**config.mk**
```make
export PLATFORM = ihp-sg13g2
export DESIGN_NAME = eco32_core_mpu_cfr_trace
export DESIGN_NICKNAME = d
export VERILOG_FILES = /design/src/rtl/eco32_core_mpu_pkg.sv /design/src/rtl/eco32_core_mpu_trace_fifo.sv /design/src/rtl/eco32_core_mpu_cfr_trace.sv
export SDC_FILE = /design/constraint.sdc
export NUM_CORES = 1
export LEC_CHECK = 0
export BUFFER_PORTS_ARGS = -buffer_cell sg13g2_buf_2
export CORE_ASPECT_RATIO = 1.75
export CORE_UTILIZATION = 62
export DETAILED_ROUTE_END_ITERATION = 8
export PLACE_DENSITY_LB_ADDON = 0.08
export SYNTH_ARGS = -nofsm -noshare
export SYNTH_HDL_FRONTEND = slang
export SYNTH_SLANG_ARGS = --single-unit
```
**constraint.sdc**
```tcl
create_clock -name clk -period 2.5 [get_ports clk]
set_input_delay 0.75 -clock clk [delete_from_list [all_inputs] [get_ports clk]]
set_output_delay 0.75 -clock clk [all_outputs]
set_load 0.01 [all_outputs]
```
**src/rtl/eco32_core_mpu_pkg.sv**
```systemverilog
// Shared definitions for the MPU condition-flags trace path.
//  - FLAGS_W      : width of the flags snapshot {f[9:7], f[3:0]}
//  - LOST_CNT_W   : width of the saturating dropped-update counter
//  - ent_meta_t   : upper fields of a trace entry; the timestamp sits below it,
//                   giving entry layout {lost, th, flags, ts}
//  - sat_inc()    : saturating increment for the lost counter
package eco32_core_mpu_pkg;

  localparam int FLAGS_W    = 7;
  localparam int LOST_CNT_W = 8;
  localparam logic [LOST_CNT_W-1:0] LOST_CNT_MAX = '1;

  typedef struct packed {
    logic               lost;   // at least one update was dropped before this one
    logic               th;     // thread phase at capture
    logic [FLAGS_W-1:0] flags;  // flags snapshot
  } ent_meta_t;

  localparam int ENT_META_W = $bits(ent_meta_t);

  function automatic logic [LOST_CNT_W-1:0] sat_inc(input logic [LOST_CNT_W-1:0] v);
    return (v == LOST_CNT_MAX) ? v : v + LOST_CNT_W'(1);
  endfunction

endpackage

```
**src/rtl/eco32_core_mpu_trace_fifo.sv**
```systemverilog
// Synchronous FIFO with a registered head for the trace path.
//  clk, rst  : clock, synchronous active-high reset (discards contents)
//  i_push    : write i_data this cycle (caller guarantees space, a same-cycle
//              pop counts as space)
//  i_data    : entry to write
//  i_ack     : consumer accepts the head when o_stb=1; ignored otherwise
//  o_stb     : head valid (registered)
//  o_data    : head entry (registered, stable while o_stb & !i_ack)
//  o_level   : number of entries held, including the head
module eco32_core_mpu_trace_fifo #(
  parameter int W   = 25,
  parameter int LOG = 4
) (
  input  logic         clk,
  input  logic         rst,
  input  logic         i_push,
  input  logic [W-1:0] i_data,
  input  logic         i_ack,
  output logic         o_stb,
  output logic [W-1:0] o_data,
  output logic [LOG:0] o_level
);

  localparam int DEPTH = 1 << LOG;
  localparam int LW    = LOG + 1;

  logic [W-1:0]   mem [DEPTH];
  logic [LOG-1:0] wr_ptr;
  logic [LOG-1:0] rd_ptr;

  logic           pop;
  logic [LOG-1:0] rd_ptr_nxt;
  logic [LOG:0]   level_nxt;
  logic [W-1:0]   head_nxt;

  // NOTE: every signal in this block is assigned on every path, so no latch is inferred.
  always_comb begin
    pop        = o_stb & i_ack;
    rd_ptr_nxt = rd_ptr + LOG'(pop);
    level_nxt  = o_level + LW'(i_push) - LW'(pop);
    // The slot being written becomes the head only when the FIFO is
    // otherwise empty after this cycle; forward it into the head register.
    head_nxt   = (i_push && (wr_ptr == rd_ptr_nxt)) ? i_data : mem[rd_ptr_nxt];
  end

  // NOTE: storage is not reset; the pointers and level define which slots are valid.
  always_ff @(posedge clk) begin
    if (i_push) begin
      mem[wr_ptr] <= i_data;
    end
  end

  // NOTE: sequential state uses non-blocking assignments so all registers update together.
  always_ff @(posedge clk) begin
    if (rst) begin
      wr_ptr  <= '0;
      rd_ptr  <= '0;
      o_level <= '0;
      o_stb   <= 1'b0;
      o_data  <= '0;
    end else begin
      if (i_push) begin
        wr_ptr <= wr_ptr + LOG'(1);
      end
      rd_ptr  <= rd_ptr_nxt;
      o_level <= level_nxt;
      o_stb   <= (level_nxt != '0);
      if (level_nxt != '0) begin
        o_data <= head_nxt;
      end
    end
  end

endmodule

```
**src/rtl/eco32_core_mpu_cfr_trace.sv**
```systemverilog
// Debug trace capture for the MPU condition-flags register.
// Tags each flags update with thread phase and a free-running timestamp,
// optionally de-duplicates per thread, and queues it for the trace bus.
//  clk, rst     : clock, synchronous active-high reset
//  i_en         : trace enable (0 = no capture; queued entries still drain)
//  i_dedup      : drop an update equal to the last flags seen on the same thread
//  i_clr        : clear o_lost_cnt, o_ovf and the pending-lost marker
//  i_stb        : flag-change strobe from the flags register
//  i_flags      : flags snapshot {f[9:7], f[3:0]}
//  o_stb/i_ack  : FIFO head valid / consumer accept
//  o_data       : head entry {lost, th, flags, ts}
//  o_level      : entries held
//  o_ovf        : sticky drop indicator
//  o_lost_cnt   : dropped updates, saturating
module eco32_core_mpu_cfr_trace
  import eco32_core_mpu_pkg::*;
#(
  parameter int TS_W     = 16,
  parameter int FIFO_LOG = 4
) (
  input  logic                       clk,
  input  logic                       rst,
  input  logic                       i_en,
  input  logic                       i_dedup,
  input  logic                       i_clr,
  input  logic                       i_stb,
  input  logic [FLAGS_W-1:0]         i_flags,
  output logic                       o_stb,
  input  logic                       i_ack,
  output logic [TS_W+ENT_META_W-1:0] o_data,
  output logic [FIFO_LOG:0]          o_level,
  output logic                       o_ovf,
  output logic [LOST_CNT_W-1:0]      o_lost_cnt
);

  localparam int ENT_W = TS_W + ENT_META_W;

  logic [TS_W-1:0]    ts;
  logic               th;
  logic               pend;
  logic [FLAGS_W-1:0] last [2];

  logic               cand;
  logic               dup;
  logic               keep;
  logic               pop;
  logic               room;
  logic               wr;
  logic               drop;
  ent_meta_t          meta;
  logic [ENT_W-1:0]   wr_data;

  always_comb begin
    cand       = i_stb & i_en;
    dup        = i_dedup & (i_flags == last[th]);
    keep       = cand & ~dup;
    pop        = o_stb & i_ack;
    // Level never exceeds the depth, so its MSB alone marks "full".
    room       = ~o_level[FIFO_LOG] | pop;
    wr         = keep & room;
    drop       = keep & ~room;
    meta.lost  = pend;
    meta.th    = th;
    meta.flags = i_flags;
    wr_data    = {meta, ts};
  end

  always_ff @(posedge clk) begin
    if (rst) begin
      ts         <= '0;
      th         <= 1'b0;
      pend       <= 1'b0;
      o_ovf      <= 1'b0;
      o_lost_cnt <= '0;
      last[0]    <= '0;
      last[1]    <= '0;
    end else begin
      ts <= ts + TS_W'(1);
      th <= ~th;
      // The per-thread history follows every candidate, even discarded ones.
      if (cand) begin
        last[th] <= i_flags;
      end
      // A drop in the same cycle as a clear wins: the drop is the first
      // event of the new counting window.
      if (drop) begin
        pend       <= 1'b1;
        o_ovf      <= 1'b1;
        o_lost_cnt <= i_clr ? LOST_CNT_W'(1) : sat_inc(o_lost_cnt);
      end else if (i_clr) begin
        pend       <= 1'b0;
        o_ovf      <= 1'b0;
        o_lost_cnt <= '0;
      end else if (wr) begin
        pend <= 1'b0;
      end
    end
  end

  eco32_core_mpu_trace_fifo #(
    .W   (ENT_W),
    .LOG (FIFO_LOG)
  ) u_fifo (
    .clk     (clk),
    .rst     (rst),
    .i_push  (wr),
    .i_data  (wr_data),
    .i_ack   (i_ack),
    .o_stb   (o_stb),
    .o_data  (o_data),
    .o_level (o_level)
  );

endmodule

```
== After elaboration in Yosys (flattened, before gate mapping) ==
Memories as Yosys holds them, arrays and structs flattened. A register that Yosys moved wholly into a read port is not among the register bits.
Cells that the tools add are included.
Operators by class
  bitwise operators: 11
  divide/modulo/power cells: 0
  order comparisons: 0
  reductions and logical operators: 5
  $add $sub $neg: 6
  shift operators: 0
  muxes and demuxes: 20
  eq/ne operators: 3
  multiply operators: 0
Operator list (count)
  $mux W8: 4
  $add A16 B1 Y16 const B: 1
  $mux W1: 15
  $add A8 B1 Y8 const B: 1
  $eq A8 B8 Y1 const B: 1
  $eq A7 B7 Y1: 1
  $mux W7: 1
  $reduce_or A7 Y1: 1
  $and A1 B1 Y1: 6
  $add A5 B1 Y5: 1
  $reduce_bool A5 Y1: 1
  $sub A5 B1 Y5: 1
  $add A4 B1 Y4: 1
  $add A4 B1 Y4 const B: 1
  $not A1 Y1: 4
  $reduce_bool A3 Y1: 1
  $ne A2 B2 Y1 const B: 1
  $reduce_and A2 Y1: 1
  $reduce_bool A2 Y1: 1
  $or A1 B1 Y1: 1
Storage, ports and cells
  memory bits (writable): 414
  bits in registers: 41
  word-level logic and storage cells: 56
  ROM bits: 0
  bits in latches: 0
  memories: 2
Memory list
  u_fifo.mem: depth 16, bits a word 25, rd ports 1, clocked after memory_dff 1, wr ports 1, RTL line eco32_core_mpu_trace_fifo.sv:27  | logic [W-1:0] mem [DEPTH];
  last: depth 2, bits a word 7, rd ports 1, clocked after memory_dff 1, wr ports 2, RTL line eco32_core_mpu_cfr_trace.sv:41  | logic [FLAGS_W-1:0] last [2];

== Logic depth before layout (Yosys ltp) ==
Gate-level depths: netlist of run 1.
  word-level depth: 8
  depth in mapped cells: 12
  gate-level depth less buffers: 7

== Cells and area by module ==
From an unflattened synthesis of run 1, not the netlist that was laid out.
Second synthesis, totals
  cell total of the unflattened synthesis: 2183
  area total of the unflattened synthesis: 46118.5 um^2
By module, submodules not included
  eco32_core_mpu_trace_fifo: area an instance 42321.0 um^2, instances 1, cells an instance 1972, sequential area each 21506.1 um^2
  eco32_core_mpu_cfr_trace: area an instance 3797.5 um^2, instances 1, cells an instance 211, sequential area each 2008.5 um^2

== Least setup slack after synthesis of run 1 ==
OpenSTA, ideal clock, no wires.
  path type: in2reg
  start: input i_ack
  end: register u_fifo.o_data[13] (read register of u_fifo.mem)
  library setup time: 120 ps
  setup slack: 344 ps
  stages: 11
  data required time: 2380 ps
  arrival: 2036 ps
  cell sequence: buf_2 > and4_1 > buf_2 > xnor2_1 > buf_2 > buf_4 > buf_4 > mux4_1 > a22oi_1 > a221oi_1 > nand2b_1
On the way
  cells in the longest elaborated chain, start to end: 6
  elaborated cells between the ends (all ways): 7
  classes of those cells: add/sub (3); bitwise (3); reduce/logical (1)
RTL lines
  from (decl): RTL line eco32_core_mpu_cfr_trace.sv:29  | input logic i_ack,
  $and A1 B1 Y1 (*): RTL line eco32_core_mpu_trace_fifo.sv:38, eco32_core_mpu_cfr_trace.sv:57
  $or A1 B1 Y1: RTL line eco32_core_mpu_cfr_trace.sv:59  | room = ~o_level[FIFO_LOG] | pop;
  $and A1 B1 Y1: RTL line eco32_core_mpu_cfr_trace.sv:60  | wr = keep & room;
  $add A5 B1 Y5: RTL line eco32_core_mpu_trace_fifo.sv:40  | level_nxt = o_level + LW'(i_push) - LW'(pop);
  $sub A5 B1 Y5: RTL line eco32_core_mpu_trace_fifo.sv:40
  $reduce_bool A5 Y1: RTL line eco32_core_mpu_trace_fifo.sv:68  | if (level_nxt != '0) begin
  to (decl): RTL line eco32_core_mpu_trace_fifo.sv:20  | output logic [W-1:0] o_data,
Every way passes the cells marked *; elsewhere a longest branch is shown, timed or not.
A chain may end at the register's enable or synchronous reset.

==> results of run 1 <==
[critical path, delay by kind of cell (launching register included)]
kind                      cells  cell delay (ps)
buffers and inverters         3              530
and+or+nand+nor               3              640
AOI/OAI and AO/OA             1              260
muxes                         2              370
DFF                           1              290
xor gates and xnor gates      1              150
[cells by family (layout without fill, tap and decap cells)]
kind of cell	Yosys count	count (layout)	synth area share, %
buf+inv	298	519	6.13
mux	510	510	21.7
compound gates	248	248	5.92
other cells	1	480	0.0164
xor+xnor	39	39	1.28
flops	480	480	53.0
simple gates	574	574	12.0
[placed cells by master (no fill, tap or decap), types with 24 or more instances in the layout]
master and n:
inv_1 40, o21ai_1 105, nor3_1 122, nand3_1 57, buf_1 223, mux2_1 491, buf_2 120, xnor2_1 27
buf_16 81, a22oi_1 31, nor2b_1 26, buf_8 24, nor2_1 73, nor4_1 36, a21oi_1 48, nand2_1 106
tiehi 480, a221oi_1 48, dfrbpq_1 480, nand2b_1 41, buf_4 30, nand4_1 28
[sequential cells by signal, indices dropped and copies added (netlist names)]
signal / flops
o_ovf: 1
u_fifo.o_stb: 1
u_fifo.wr_ptr: 4
o_lost_cnt: 8
pend: 1
u_fifo.rd_ptr: 4
u_fifo.o_data: 25
th: 1
u_fifo.o_level: 5
u_fifo.mem: 400
last: 14
ts: 16
[routing by layer]
layer / part of all wire [%] / routed length, µm / vias to the layer above / global-route usage (%)
Metal1: - / - / 8982 / -
Metal4: 7.0 / 6480 / 4 / 1.02
Metal5: 0.024 / 22 / - / 0
Metal3: 38 / 35800 / 799 / 18.2
Metal2: 55 / 50700 / 8627 / 35.0
[power groups by stage]
stage / clock network [mW] / registers [mW] / logic [mW]
final: 7.03 / 11.1 / 2.20
after global routing: 7.33 / 11.2 / 2.39
after CTS: 7.04 / 11.2 / 2.16
after detailed placement: 0 / 11.2 / 2.15
after global placement: 0 / 11.2 / 2.11
after floorplan: 0 / 11.2 / 1.41
[cell type report]
type	count	area (µm²)	area share [%]
multi-input combinational	1371	18100	34.4
sequential	480	23500	44.6
tie	480	3480	6.60
inverter	41	225	0.427
timing repair buffer	397	3710	7.03
clock buffer	81	3670	6.97
[final timing paths]
path | from | endpoint | slack [ps]
setup / recovery | th | u_fifo.mem[15][22] | 130
hold / removal | u_fifo.o_data[19] | u_fifo.o_data[19] | 300
setup reg to reg | th | u_fifo.mem[15][22] | 130
hold reg to reg | u_fifo.o_data[19] | u_fifo.o_data[19] | 300
==> PnR_summary.wiki, run 1 <==
{| class="wikitable"
! Metric !! Value
|-
| Fraction of final layout cells with drive strength greater than 1 || 9.30%
|-
| Total via count in the routed design || 18,412
|-
| Maximum ir drop on the vdd rail || 17.9 mV
|-
| Number of max-fanout violations in the final report || 1
|-
| Portion of total power attributed to the clock network || 34.5%
|-
| Core Rows || 93
|-
| Violated checks || fanout limit
|-
| Filler Cell Count || 2,905
|-
| Worst slack after detailed placement || 3.20 ps
|-
| Clock tree buffer depth || 3
|-
| Max-slew headroom || 84.9%
|-
| Worst-path fanout max || 8
|-
| Total standard cell area after synthesis || 0.0444 mm²
|-
| Cell types with the highest counts after synthesis || mux2_1, dfrbpq_1, buf_1
|-
| Kind of end point of the critical path || register
|-
| Final critical path time including I/O delays and setup || 2370 ps
|-
| Clock latency at the later pin of the worst-skew pair || 330 ps
|-
| Delay contributed by the slowest stage of the critical path || 290 ps
|-
| Slowest stage cell on the critical path || dfrbpq_1
|-
| Routed len/inst || 32.6 µm
|-
| Vias per inst || 6.46
|-
| Hold violation count in the final report || 0
|-
| Synth warn || 1
|-
| Setup repair after global routing missed its margin || false
|-
| Floorplan die area || 0.0923 mm²
|-
| CP Data Required Time || 2690 ps
|-
| Maximum operating frequency || 0.422 GHz
|-
| Via count of the first global-routing pass || 18,250
|-
| Power per standard cell area || 386 mW/mm²
|-
| WHS || 295 ps
|-
| Final instance area || 0.0527 mm²
|-
| Number of distinct library cells after synthesis || 35
|-
| Cell type contributing the most total cell area after synthesis || dfrbpq_1
|-
| Initial antenna violation count || 0
|-
| R2R cell count || 10
|-
| # DRC || 0
|-
| Worst hold path type || reg2reg
|-
| I/O pin total || 54
|-
| Global-route wire length before repair || 140,000 µm
|-
| H-tree lvl count || 4
|-
| Initial Util || 62.6%
|-
| Clock tree skew after final layout || 18.2 ps
|-
| Fin util || 74.4%
|-
| Final instance count without filler cells || 2,850
|-
| Overall die width || 237 µm
|-
| Flip-flop and latch count after synthesis || 480
|-
| Post-DP HPWL || 70,800 µm
|-
| Transition time at the pin with the least slew margin || 379 ps
|-
| Post-synthesis instance total || 2,150
|-
| Switching portion of total power || 18.7%
|-
| Static Leakage || 1490 nW
|-
| Cell-internal power || 16.6 mW
|-
| Fin worst setup slack || 128 ps
|-
| Height of the chip || 389 µm
|-
| Sequential fraction of the synthesis area || 53.0%
|-
| Total power draw || 20.4 mW
|-
| Main synth FF type || dfrbpq_1
|-
| Sum of overflow across all layers after global routing || 0
|-
| Per-instance average area after synthesis || 20.6 µm²
|-
| Post-Route Setup TNS || 0 ps
|-
| Crit-path cells || buf_2 -> mux2_1 -> xnor2_1 -> and4_1 -> a21o_1 -> nor4_2 -> nand3_1 -> buf_4 -> buf_2 -> mux2_1
|-
| Arrival @ worst endpoint || 2560 ps
|-
| Number of clock buffers inserted by TritonCTS || 77
|-
| Final antenna-violating net count || 0
|-
| Total Routed Length || 93,000 µm
|-
| Setup Buffers After CTS || 0
|-
| Clock tree from TritonCTS || built
|-
| Placed cell areas || 0.0491 mm²
|-
| Clock sink count || 480
|-
| Share of total power in sequential cells || 54.7%
|-
| Core area || 0.0709 mm²
|-
| Count of routing violations after the opening detailed-route iteration || 1,303
|-
| Antenna cell count || 0
|-
| Clock tree root buffer cell || buf_16
|-
| Maximum capacitance violations || 0
|-
| Type of origin of the critical path || register
|-
| Number of pins exceeding their max-slew limit in the final report || 0
|-
| Number of port buffers || 53
|-
| Net switching power of the design || 3.81 mW
|-
| Number of detailed-route iterations in the first pass || 5
|-
| Post-placement cell count || 2,769
|-
| Layout overhead on the synthesized area || 18.8%
|-
| Result of the run || complete, but fails checks
|-
| Count of nets after finishing || 2,862
|-
| Final worst-path cycle share || 94.9%
|-
| Final setup violating endpoints || 0
|-
| Final weighted congestion in routability-driven placement || 0.504
|-
| Well Taps || 0
|-
| Hold path depth || 2
|-
| Post-cts resize count || 0
|-
| # hold bufs at CTS || 0
|-
| Area fraction of the dominant cell type after synthesis || 53.0%
|-
| Leading post-synthesis cells by cell area || dfrbpq_1, mux2_1, nor3_1
|-
| Clock-pin slew of the registers on the worst-case setup and hold paths || 20 ps
|-
| Total global-route track usage || 13.2%
|-
| Critical path start-end classification || reg2reg
|-
| Combinational share of power || 10.8%
|-
| Dominant cell by count in the synthesized netlist || mux2_1
|-
| Largest net degree at the start of global routing || 17
|}
(Power assumes the default switching activity.)
==> inputs of run 2 (changes only) <==
CORE_UTILIZATION = 56   (was 62)
clock period = 1.9 ns   (was 2.5 ns; I/O delays follow)
==> PnR_summary.wiki, run 2 (same netlist as run 1, synthesis figures left out) <==
{| class="wikitable"
! Metric !! Value
|-
| Maximum operating frequency || 0.525 GHz
|-
| Critical path start-end classification || in2reg
|-
| CP Data Required Time || 2100 ps (-590 ps)
|-
| Power per standard cell area || 493 mW/mm² (+27%)
|-
| Total global-route track usage || 12.7% (-0.52 points)
|-
| H-tree lvl count || 4 (unchanged)
|-
| Maximum ir drop on the vdd rail || 14.2 mV (-21%)
|-
| Footprint of the flip-flops and latches || 0.0235 mm² (about the same)
|-
| Fraction of final layout cells with drive strength greater than 1 || 13.0% (+3.8 points)
|-
| Sum of overflow across all layers after global routing || 0 (unchanged)
|-
| Clock sink count || 480 (unchanged)
|-
| Largest net degree at the start of global routing || 17 (unchanged)
|-
| Final antenna-violating net count || 0 (unchanged)
|-
| Core area || 0.0786 mm² (+11%)
|-
| Arrival @ worst endpoint || 2100 ps (-460 ps)
|-
| Kind of end point of the critical path || register
|-
| Max-slew headroom || 86.2% (+1.3 points)
|-
| Core Rows || 98 (+5.4%)
|-
| Clock-pin slew of the registers on the worst-case setup and hold paths || 20 ps (about the same)
|-
| # DRC || 0 (unchanged)
|-
| Worst hold path type || reg2reg
|-
| Total power draw || 27.4 mW (+34%)
|-
| Final instance count without filler cells || 2,981 (+4.6%)
|-
| Number of detailed-route iterations in the first pass || 5 (unchanged)
|-
| Type of origin of the critical path || input port
|-
| Register with the highest flop count || u_fifo.mem
|-
| Biggest regs || u_fifo.mem x400, u_fifo.o_data x25, ts x16
|-
| Post-placement cell count || 2,875 (+3.8%)
|-
| Setup repair after global routing missed its margin || true
|-
| Commonest cells after routing, fill and taps aside || mux2_1, tiehi, dfrbpq_1, buf_1, buf_2
|-
| Slowest stage cell on the critical path || and4_2
|-
| Vias per inst || 6.35 (-1.7%)
|-
| Number of clock buffers inserted by TritonCTS || 77 (unchanged)
|-
| Filler Cell Count || 3,436 (+18%)
|-
| Delay contributed by the slowest stage of the critical path || 230 ps (-60 ps)
|-
| Start point of the worst min-delay path || last[1][4]
|-
| Fin worst setup slack || -4.67 ps (-133 ps)
|-
| Crit-path cells || buf_2 -> and4_2 -> buf_1 -> buf_4 -> xnor2_1 -> nand2_1 -> buf_4 -> a221oi_1 -> a22oi_1 -> a221oi_1 -> nand2b_1
|-
| Violated checks || fanout limit, setup timing
|-
| Clock tree buffer depth || 3 (unchanged)
|-
| Overall die width || 248 µm (+4.5%)
|-
| Placed cell areas || 0.0513 mm² (+4.5%)
|-
| Worst-case register-to-register setup slack || 50 ps (-80 ps)
|-
| Final setup violating endpoints || 1 (+1)
|-
| Routed len/inst || 33.0 µm (+1.2%)
|-
| R2R cell count || 14 (+4)
|-
| Via count of the first global-routing pass || 18,724 (+2.6%)
|-
| Fin util || 70.7% (-3.7 points)
|-
| Footprint of the multi-input gates || 0.0183 mm² (+0.88%)
|-
| Maximum capacitance violations || 0 (unchanged)
|-
| Clock latency at the later pin of the worst-skew pair || 320 ps (about the same)
|-
| Final instance area || 0.0556 mm² (+5.3%)
|-
| Transition time at the pin with the least slew margin || 345 ps (-33.3 ps)
|-
| Total via count in the routed design || 18,934 (+2.8%)
|-
| Hold violation count in the final report || 0 (unchanged)
|-
| Clock tree from TritonCTS || built
|-
| Well Taps || 0 (unchanged)
|-
| Number of max-fanout violations in the final report || 1 (unchanged)
|-
| Floorplan die area || 0.101 mm² (+9.4%)
|-
| Clock tree skew after final layout || 6.15 ps (-12.1 ps)
|-
| Layout overhead on the synthesized area || 25.2%
|-
| Clock tree root buffer cell || buf_16
|-
| Final weighted congestion in routability-driven placement || 0.495 (-1.7%)
|-
| Capture point of the worst reg-to-reg path || u_fifo.wr_ptr[2]
|-
| Final worst-path cycle share || 100%
|-
| Height of the chip || 407 µm (+4.8%)
|-
| Total Routed Length || 98,400 µm (+5.8%)
|-
| Post-DP HPWL || 75,300 µm (+6.4%)
|-
| Global-route wire length before repair || 145,000 µm (+3.4%)
|-
| Number of pins exceeding their max-slew limit in the final report || 0 (unchanged)
|-
| Initial Util || 56.5% (-6.2 points)
|-
| Hold path depth || 2 (unchanged)
|-
| Crit path max-delay family || compound AO/OA/AOI/OAI gates
|-
| Beginning of the worst register-to-register path || th
|-
| I/O pin total || 54 (unchanged)
|-
| Commonest non-fill, non-tap cell in the layout || mux2_1
|-
| Count of routing violations after the opening detailed-route iteration || 1,333 (+2.3%)
|-
| Count of nets after finishing || 2,993 (+4.6%)
|-
| Antenna cell count || 0 (unchanged)
|-
| Worst-path fanout max || 6 (-2)
|-
| WHS Endpoint || last[1][4]
|-
| Number of flip-flops in the largest register || 400 (unchanged)
|-
| Result of the run || complete, but fails checks
|-
| Initial antenna violation count || 0 (unchanged)
|-
| WP buf/inv || 4 (+1)
|-
| Static Leakage || 1850 nW (+24%)
|-
| Number of port buffers || 53 (unchanged)
|-
| Final critical path time including I/O delays and setup || 1900 ps
|}
## run 2: changes by cell type in the layout (fill, tap and decap cells not counted), moves of 5 or more
cell,before,now
buf_4,30,49
buf_16,81,97
buf_1,223,256
nand2_2,0,5
buf_8,24,82
nor4_1,36,25
nand2_1,106,101
buf_2,120,125
nor4_2,6,17
## run 2: layout make-up
class                           instances  area share [%]
Sequential cell                       480            42.3
Multi-Input combinational cell       1371            32.9
Timing Repair Buffer                  528            11.5
Clock buffer                           81            6.61
Tie cell                              480            6.27
Inverter                               41           0.405
## run 2: metrics by stage
step | hold slack (ps) | setup slack [ps] | TNS, ps
floorplan | 278 | -12.6 | -22.2
global placement | 286 | -400 | -66520
detailed placement | 289 | -430 | -83280
CTS | 296 | 8.33 | 0
global route | 316 | -53.1 | -2460
finish | 295 | -4.67 | -4.67
## run 2: worst max path at each step
stage	from	to	slack [ps]	cells after the start
final	i_ack	u_fifo.o_data[13]	-5	11
after global routing	th	u_fifo.wr_ptr[2]	-50	14
after CTS	th	u_fifo.mem[14][12]	8	10
after detailed placement	i_ack	u_fifo.o_data[22]	-430	11
after global placement	i_ack	u_fifo.o_data[22]	-400	11
after floorplan	i_ack	u_fifo.o_data[10]	-10	12
## run 2: where the power goes
group | internal (mW) | switching (mW)
logic | 1.58 | 1.81
registers | 14.4 | 0.268
clock network | 6.19 | 3.11
## run 2: routing by layer
layer	share of wire [%]	global-route usage (%)	routed length [µm]	vias up
Metal1	-	-	-	9256
Metal2	55	34.3	54600	8894
Metal3	38	17.2	37600	778
Metal4	6.2	1.07	6150	6
Metal5	0.021	0	21	-
## run 2: repair_timing
action                     CTS  global route
hold buffers                 0             0
setup buffers                4            22
pin swaps                    5            23
setup endpoints to repair  105           338
resized for setup            9            51
## run 2: tightest hold or removal path: stages, from the launching register on
cell	delay [ps]
dfrbpq_1	170
nand2_1	30
a21oi_1	50
==> inputs of run 3 (changes only) <==
SYNTH_HIERARCHICAL = 1   (was unset)
==> PnR_summary.wiki, run 3 <==
{| class="wikitable"
! Metric !! Value
|-
| Result of the run || complete, but fails checks
|-
| Violated checks || fanout limit, setup timing
|-
| Leading post-synthesis cells by cell area || dfrbpq_1, mux2_1, mux4_1
|-
| Commonest non-fill, non-tap cell in the layout || mux2_1
|-
| CP Data Required Time || 2090 ps (about the same)
|-
| DR WL Metal3 || 38,700 µm (+2.9%)
|-
| Number of pins exceeding their max-slew limit in the final report || 0 (unchanged)
|-
| Worst hold path type || reg2reg
|-
| Capture point of the worst reg-to-reg path || u_fifo/o_data[12]
|-
| Count of nets after finishing || 3,085 (+3.1%)
|-
| Clock tree root buffer cell || buf_16
|-
| Start point of the worst min-delay path || u_fifo/o_data[9]
|-
| Maximum capacitance violations || 0 (unchanged)
|-
| Critical path start-end classification || reg2reg
|-
| Post-placement cell count || 2,928 (+1.8%)
|-
| Core area || 0.0818 mm² (+4.1%)
|-
| Cell-internal power || 22.6 mW (+2.0%)
|-
| Post-DP HPWL || 79,900 µm (+6.1%)
|-
| Power per standard cell area || 482 mW/mm² (-2.2%)
|-
| Layout overhead on the synthesized area || 27.1%
|-
| Cell type contributing the most total cell area after synthesis || dfrbpq_1
|-
| Transition time at the pin with the least slew margin || 405 ps (+59.5 ps)
|-
| Maximum ir drop on the vdd rail || 21.6 mV (+52%)
|-
| Number of port buffers || 53 (unchanged)
|-
| Maximum operating frequency || 0.433 GHz (-17%)
|-
| Fraction of final layout cells with drive strength greater than 1 || 14.0% (+0.94 points)
|-
| Routed len/inst || 34.3 µm (+3.8%)
|-
| # DRC || 0 (unchanged)
|-
| Hold violation count in the final report || 0 (unchanged)
|-
| Well Taps || 0 (unchanged)
|-
| Share of total power in sequential cells || 51.8% (-1.8 points)
|-
| Clock latency at the later pin of the worst-skew pair || 320 ps (about the same)
|-
| Initial antenna violation count || 0 (unchanged)
|-
| I/O pin total || 54 (unchanged)
|-
| Initial Util || 56.4% (-0.11 points)
|-
| H-tree lvl count || 4 (unchanged)
|-
| WL Metal4 || 7570 µm (+23%)
|-
| Cell types with the highest counts after synthesis || mux2_1, dfrbpq_1, o21ai_1
|-
| Final critical path time including I/O delays and setup || 2310 ps (+403 ps)
|-
| Total Routed Length || 105,000 µm (+7.0%)
|-
| WHS Endpoint || u_fifo/o_data[9]
|-
| Vias per inst || 6.42 (+1.1%)
|-
| Number of max-fanout violations in the final report || 1 (unchanged)
|-
| Number of flip-flops in the largest register || 400 (unchanged)
|-
| Flip-flop and latch count after synthesis || 480 (unchanged)
|-
| Overall die width || 252 µm (+1.7%)
|-
| Kind of end point of the critical path || register
|-
| Sum of overflow across all layers after global routing || 0 (unchanged)
|-
| Worst-case register-to-register setup slack || -410 ps (-460 ps)
|-
| Post-synthesis instance total || 2,183 (+1.5%)
|-
| Total global-route track usage || 13.2% (+0.53 points)
|-
| Detailed-routing wirelength on Metal2 || 59,000 µm (+8.0%)
|-
| Beginning of the worst register-to-register path || th
|-
| Worst slack after detailed placement || -624 ps (-193 ps)
|-
| Clock-pin slew of the registers on the worst-case setup and hold paths || 30 ps (about the same)
|-
| Total via count in the routed design || 19,725 (+4.2%)
|-
| Clock tree buffer depth || 3 (unchanged)
|-
| Number of detailed-route iterations in the first pass || 5 (unchanged)
|-
| Clock tree skew after final layout || 7.64 ps (+1.49 ps)
|-
| Fin worst setup slack || -407 ps (-403 ps)
|-
| Floorplan die area || 0.104 mm² (+3.5%)
|-
| Register with the highest flop count || u_fifo/mem
|-
| Count of routing violations after the opening detailed-route iteration || 1,661 (+25%)
|-
| Worst-path fanout max || 7 (+1)
|-
| Number of distinct library cells after synthesis || 37 (+5.7%)
|-
| Per-instance average area after synthesis || 21.1 µm² (+2.3%)
|-
| Number of clock buffers inserted by TritonCTS || 77 (unchanged)
|-
| Portion of total power attributed to the clock network || 33.0% (-1.0 points)
|-
| Final weighted congestion in routability-driven placement || 0.485 (-2.1%)
|-
| R2R cell count || 17 (+3)
|-
| Clock sink count || 480 (unchanged)
|-
| Combinational share of power || 15.2% (+2.8 points)
|-
| Static Leakage || 1920 nW (+4.3%)
|-
| Biggest regs || u_fifo/mem x400, u_fifo/o_data x25, ts x16
|-
| Area fraction of the dominant cell type after synthesis || 51.0% (-2.0 points)
|-
| Max-slew headroom || 83.9% (-2.4 points)
|-
| Largest net degree at the start of global routing || 17 (unchanged)
|-
| Hold path depth || 2 (unchanged)
|-
| Global-route wire length before repair || 156,000 µm (+7.4%)
|-
| Via count of the first global-routing pass || 19,861 (+6.1%)
|-
| Sequential fraction of the synthesis area || 51.0% (-2.0 points)
|-
| Total standard cell area after synthesis || 0.0461 mm² (+3.9%)
|-
| Clock tree from TritonCTS || built
|-
| Synth warn || 4 (+3)
|-
| Main synth FF type || dfrbpq_1
|-
| Height of the chip || 415 µm (+1.8%)
|-
| Arrival @ worst endpoint || 2500 ps (+400 ps)
|-
| Dominant cell by count in the synthesized netlist || mux2_1
|-
| Type of origin of the critical path || register
|-
| Final instance count without filler cells || 3,073 (+3.1%)
|-
| Net switching power of the design || 5.63 mW (+8.4%)
|-
| Commonest cells after routing, fill and taps aside || mux2_1, tiehi, dfrbpq_1, buf_1, buf_2
|-
| Final antenna-violating net count || 0 (unchanged)
|-
| Final setup violating endpoints || 434 (+433)
|-
| Setup repair after global routing missed its margin || true
|-
| Final worst-path cycle share || 121% (+21 points)
|-
| Core Rows || 100 (+2.0%)
|-
| Switching portion of total power || 19.9% (+0.95 points)
|-
| Antenna cell count || 0 (unchanged)
|}
==> run 3: how the worst max path moves through the flow <==
stage | depth (start not counted) | from | to | slack (ps)
floorplan | 15 | i_flags[5] | u_fifo/o_data[10] | -150
global placement | 15 | i_flags[5] | u_fifo/o_data[7] | -530
detailed placement | 14 | i_ack | u_fifo/o_data[12] | -620
CTS | 17 | th | u_fifo/o_data[12] | -390
global route | 16 | th | u_fifo/o_data[16] | -520
finish | 17 | th | u_fifo/o_data[12] | -410
==> run 3: power groups by stage <==
stage	clock, mW	combinational (mW)	sequential [mW]
2_1_floorplan	0	2.34	14.6
3_3_place_gp	0	3.94	14.7
3_5_place_dp	0	4.02	14.7
4_1_cts	9.33	4.19	14.6
5_1_grt	9.69	4.62	14.7
6_report	9.32	4.30	14.6
==> run 3: routing by layer <==
layer / share of wire [%] / track usage, % / vias to the layer above
Metal5: 0.035 / 0 / -
Metal2: 56 / 35.7 / 9256
Metal4: 7.2 / 1.41 / 8
Metal1: - / - / 9636
Metal3: 37 / 17.5 / 825
==> run 3: stage by stage <==
stage	hold slack (ps)	TNS (ps)	instance area [µm²]	power (mW)	util [%]
5_1_grt	318	-115190	58600	29.0	71.7
4_1_cts	299	-53650	58400	28.2	71.3
3_3_place_gp	288	-140420	53500	18.7	65.4
2_1_floorplan	271	-4730	49900	17.0	-
3_5_place_dp	292	-149980	53500	18.8	65.4
6_report	300	-69090	58600	28.3	71.7
==> run 3: final cells by class <==
class	instances	area, µm²
sequential	480	23500
fill	3464	23200
multi-input combinational	1423	20100
timing repair buffer	577	7660
clock buffer	81	3670
tie	480	3480
inverter	32	174
==> run 3: worst max-delay path, stage by stage, from the launching register on <==
cell      delay [ps]
dfrbpq_2         190
buf_8             80
mux2_1           160
xnor2_1          120
and4_1           130
a221oi_1         200
buf_2            150
or2_1            120
nor3_2            60
or4_1            160
a22oi_1          210
buf_8            150
buf_8             70
nor2_2            30
buf_8            100
buf_16            80
o21ai_1           70
o21ai_1          100
==> run 3: logic make-up after synthesis <==
logic type,count (synthesis),synth area share [%]
XOR/XNOR,45,1.42
AND/OR/NAND/NOR,409,8.06
buffers and inverters,278,5.73
other,2,0.0315
flip-flops,480,51.0
AO/OA/AOI/OAI,362,8.20
multiplexers,607,25.6
==> run 3: what timing repair did <==
action | CTS | global route
gates resized for setup | 92 | 16
hold buffers | 0 | 0
setup endpoints to repair | 426 | 435
endpoints found under the hold margin | 0 | 0
setup buffers | 49 | 18
pin swaps | 20 | 13
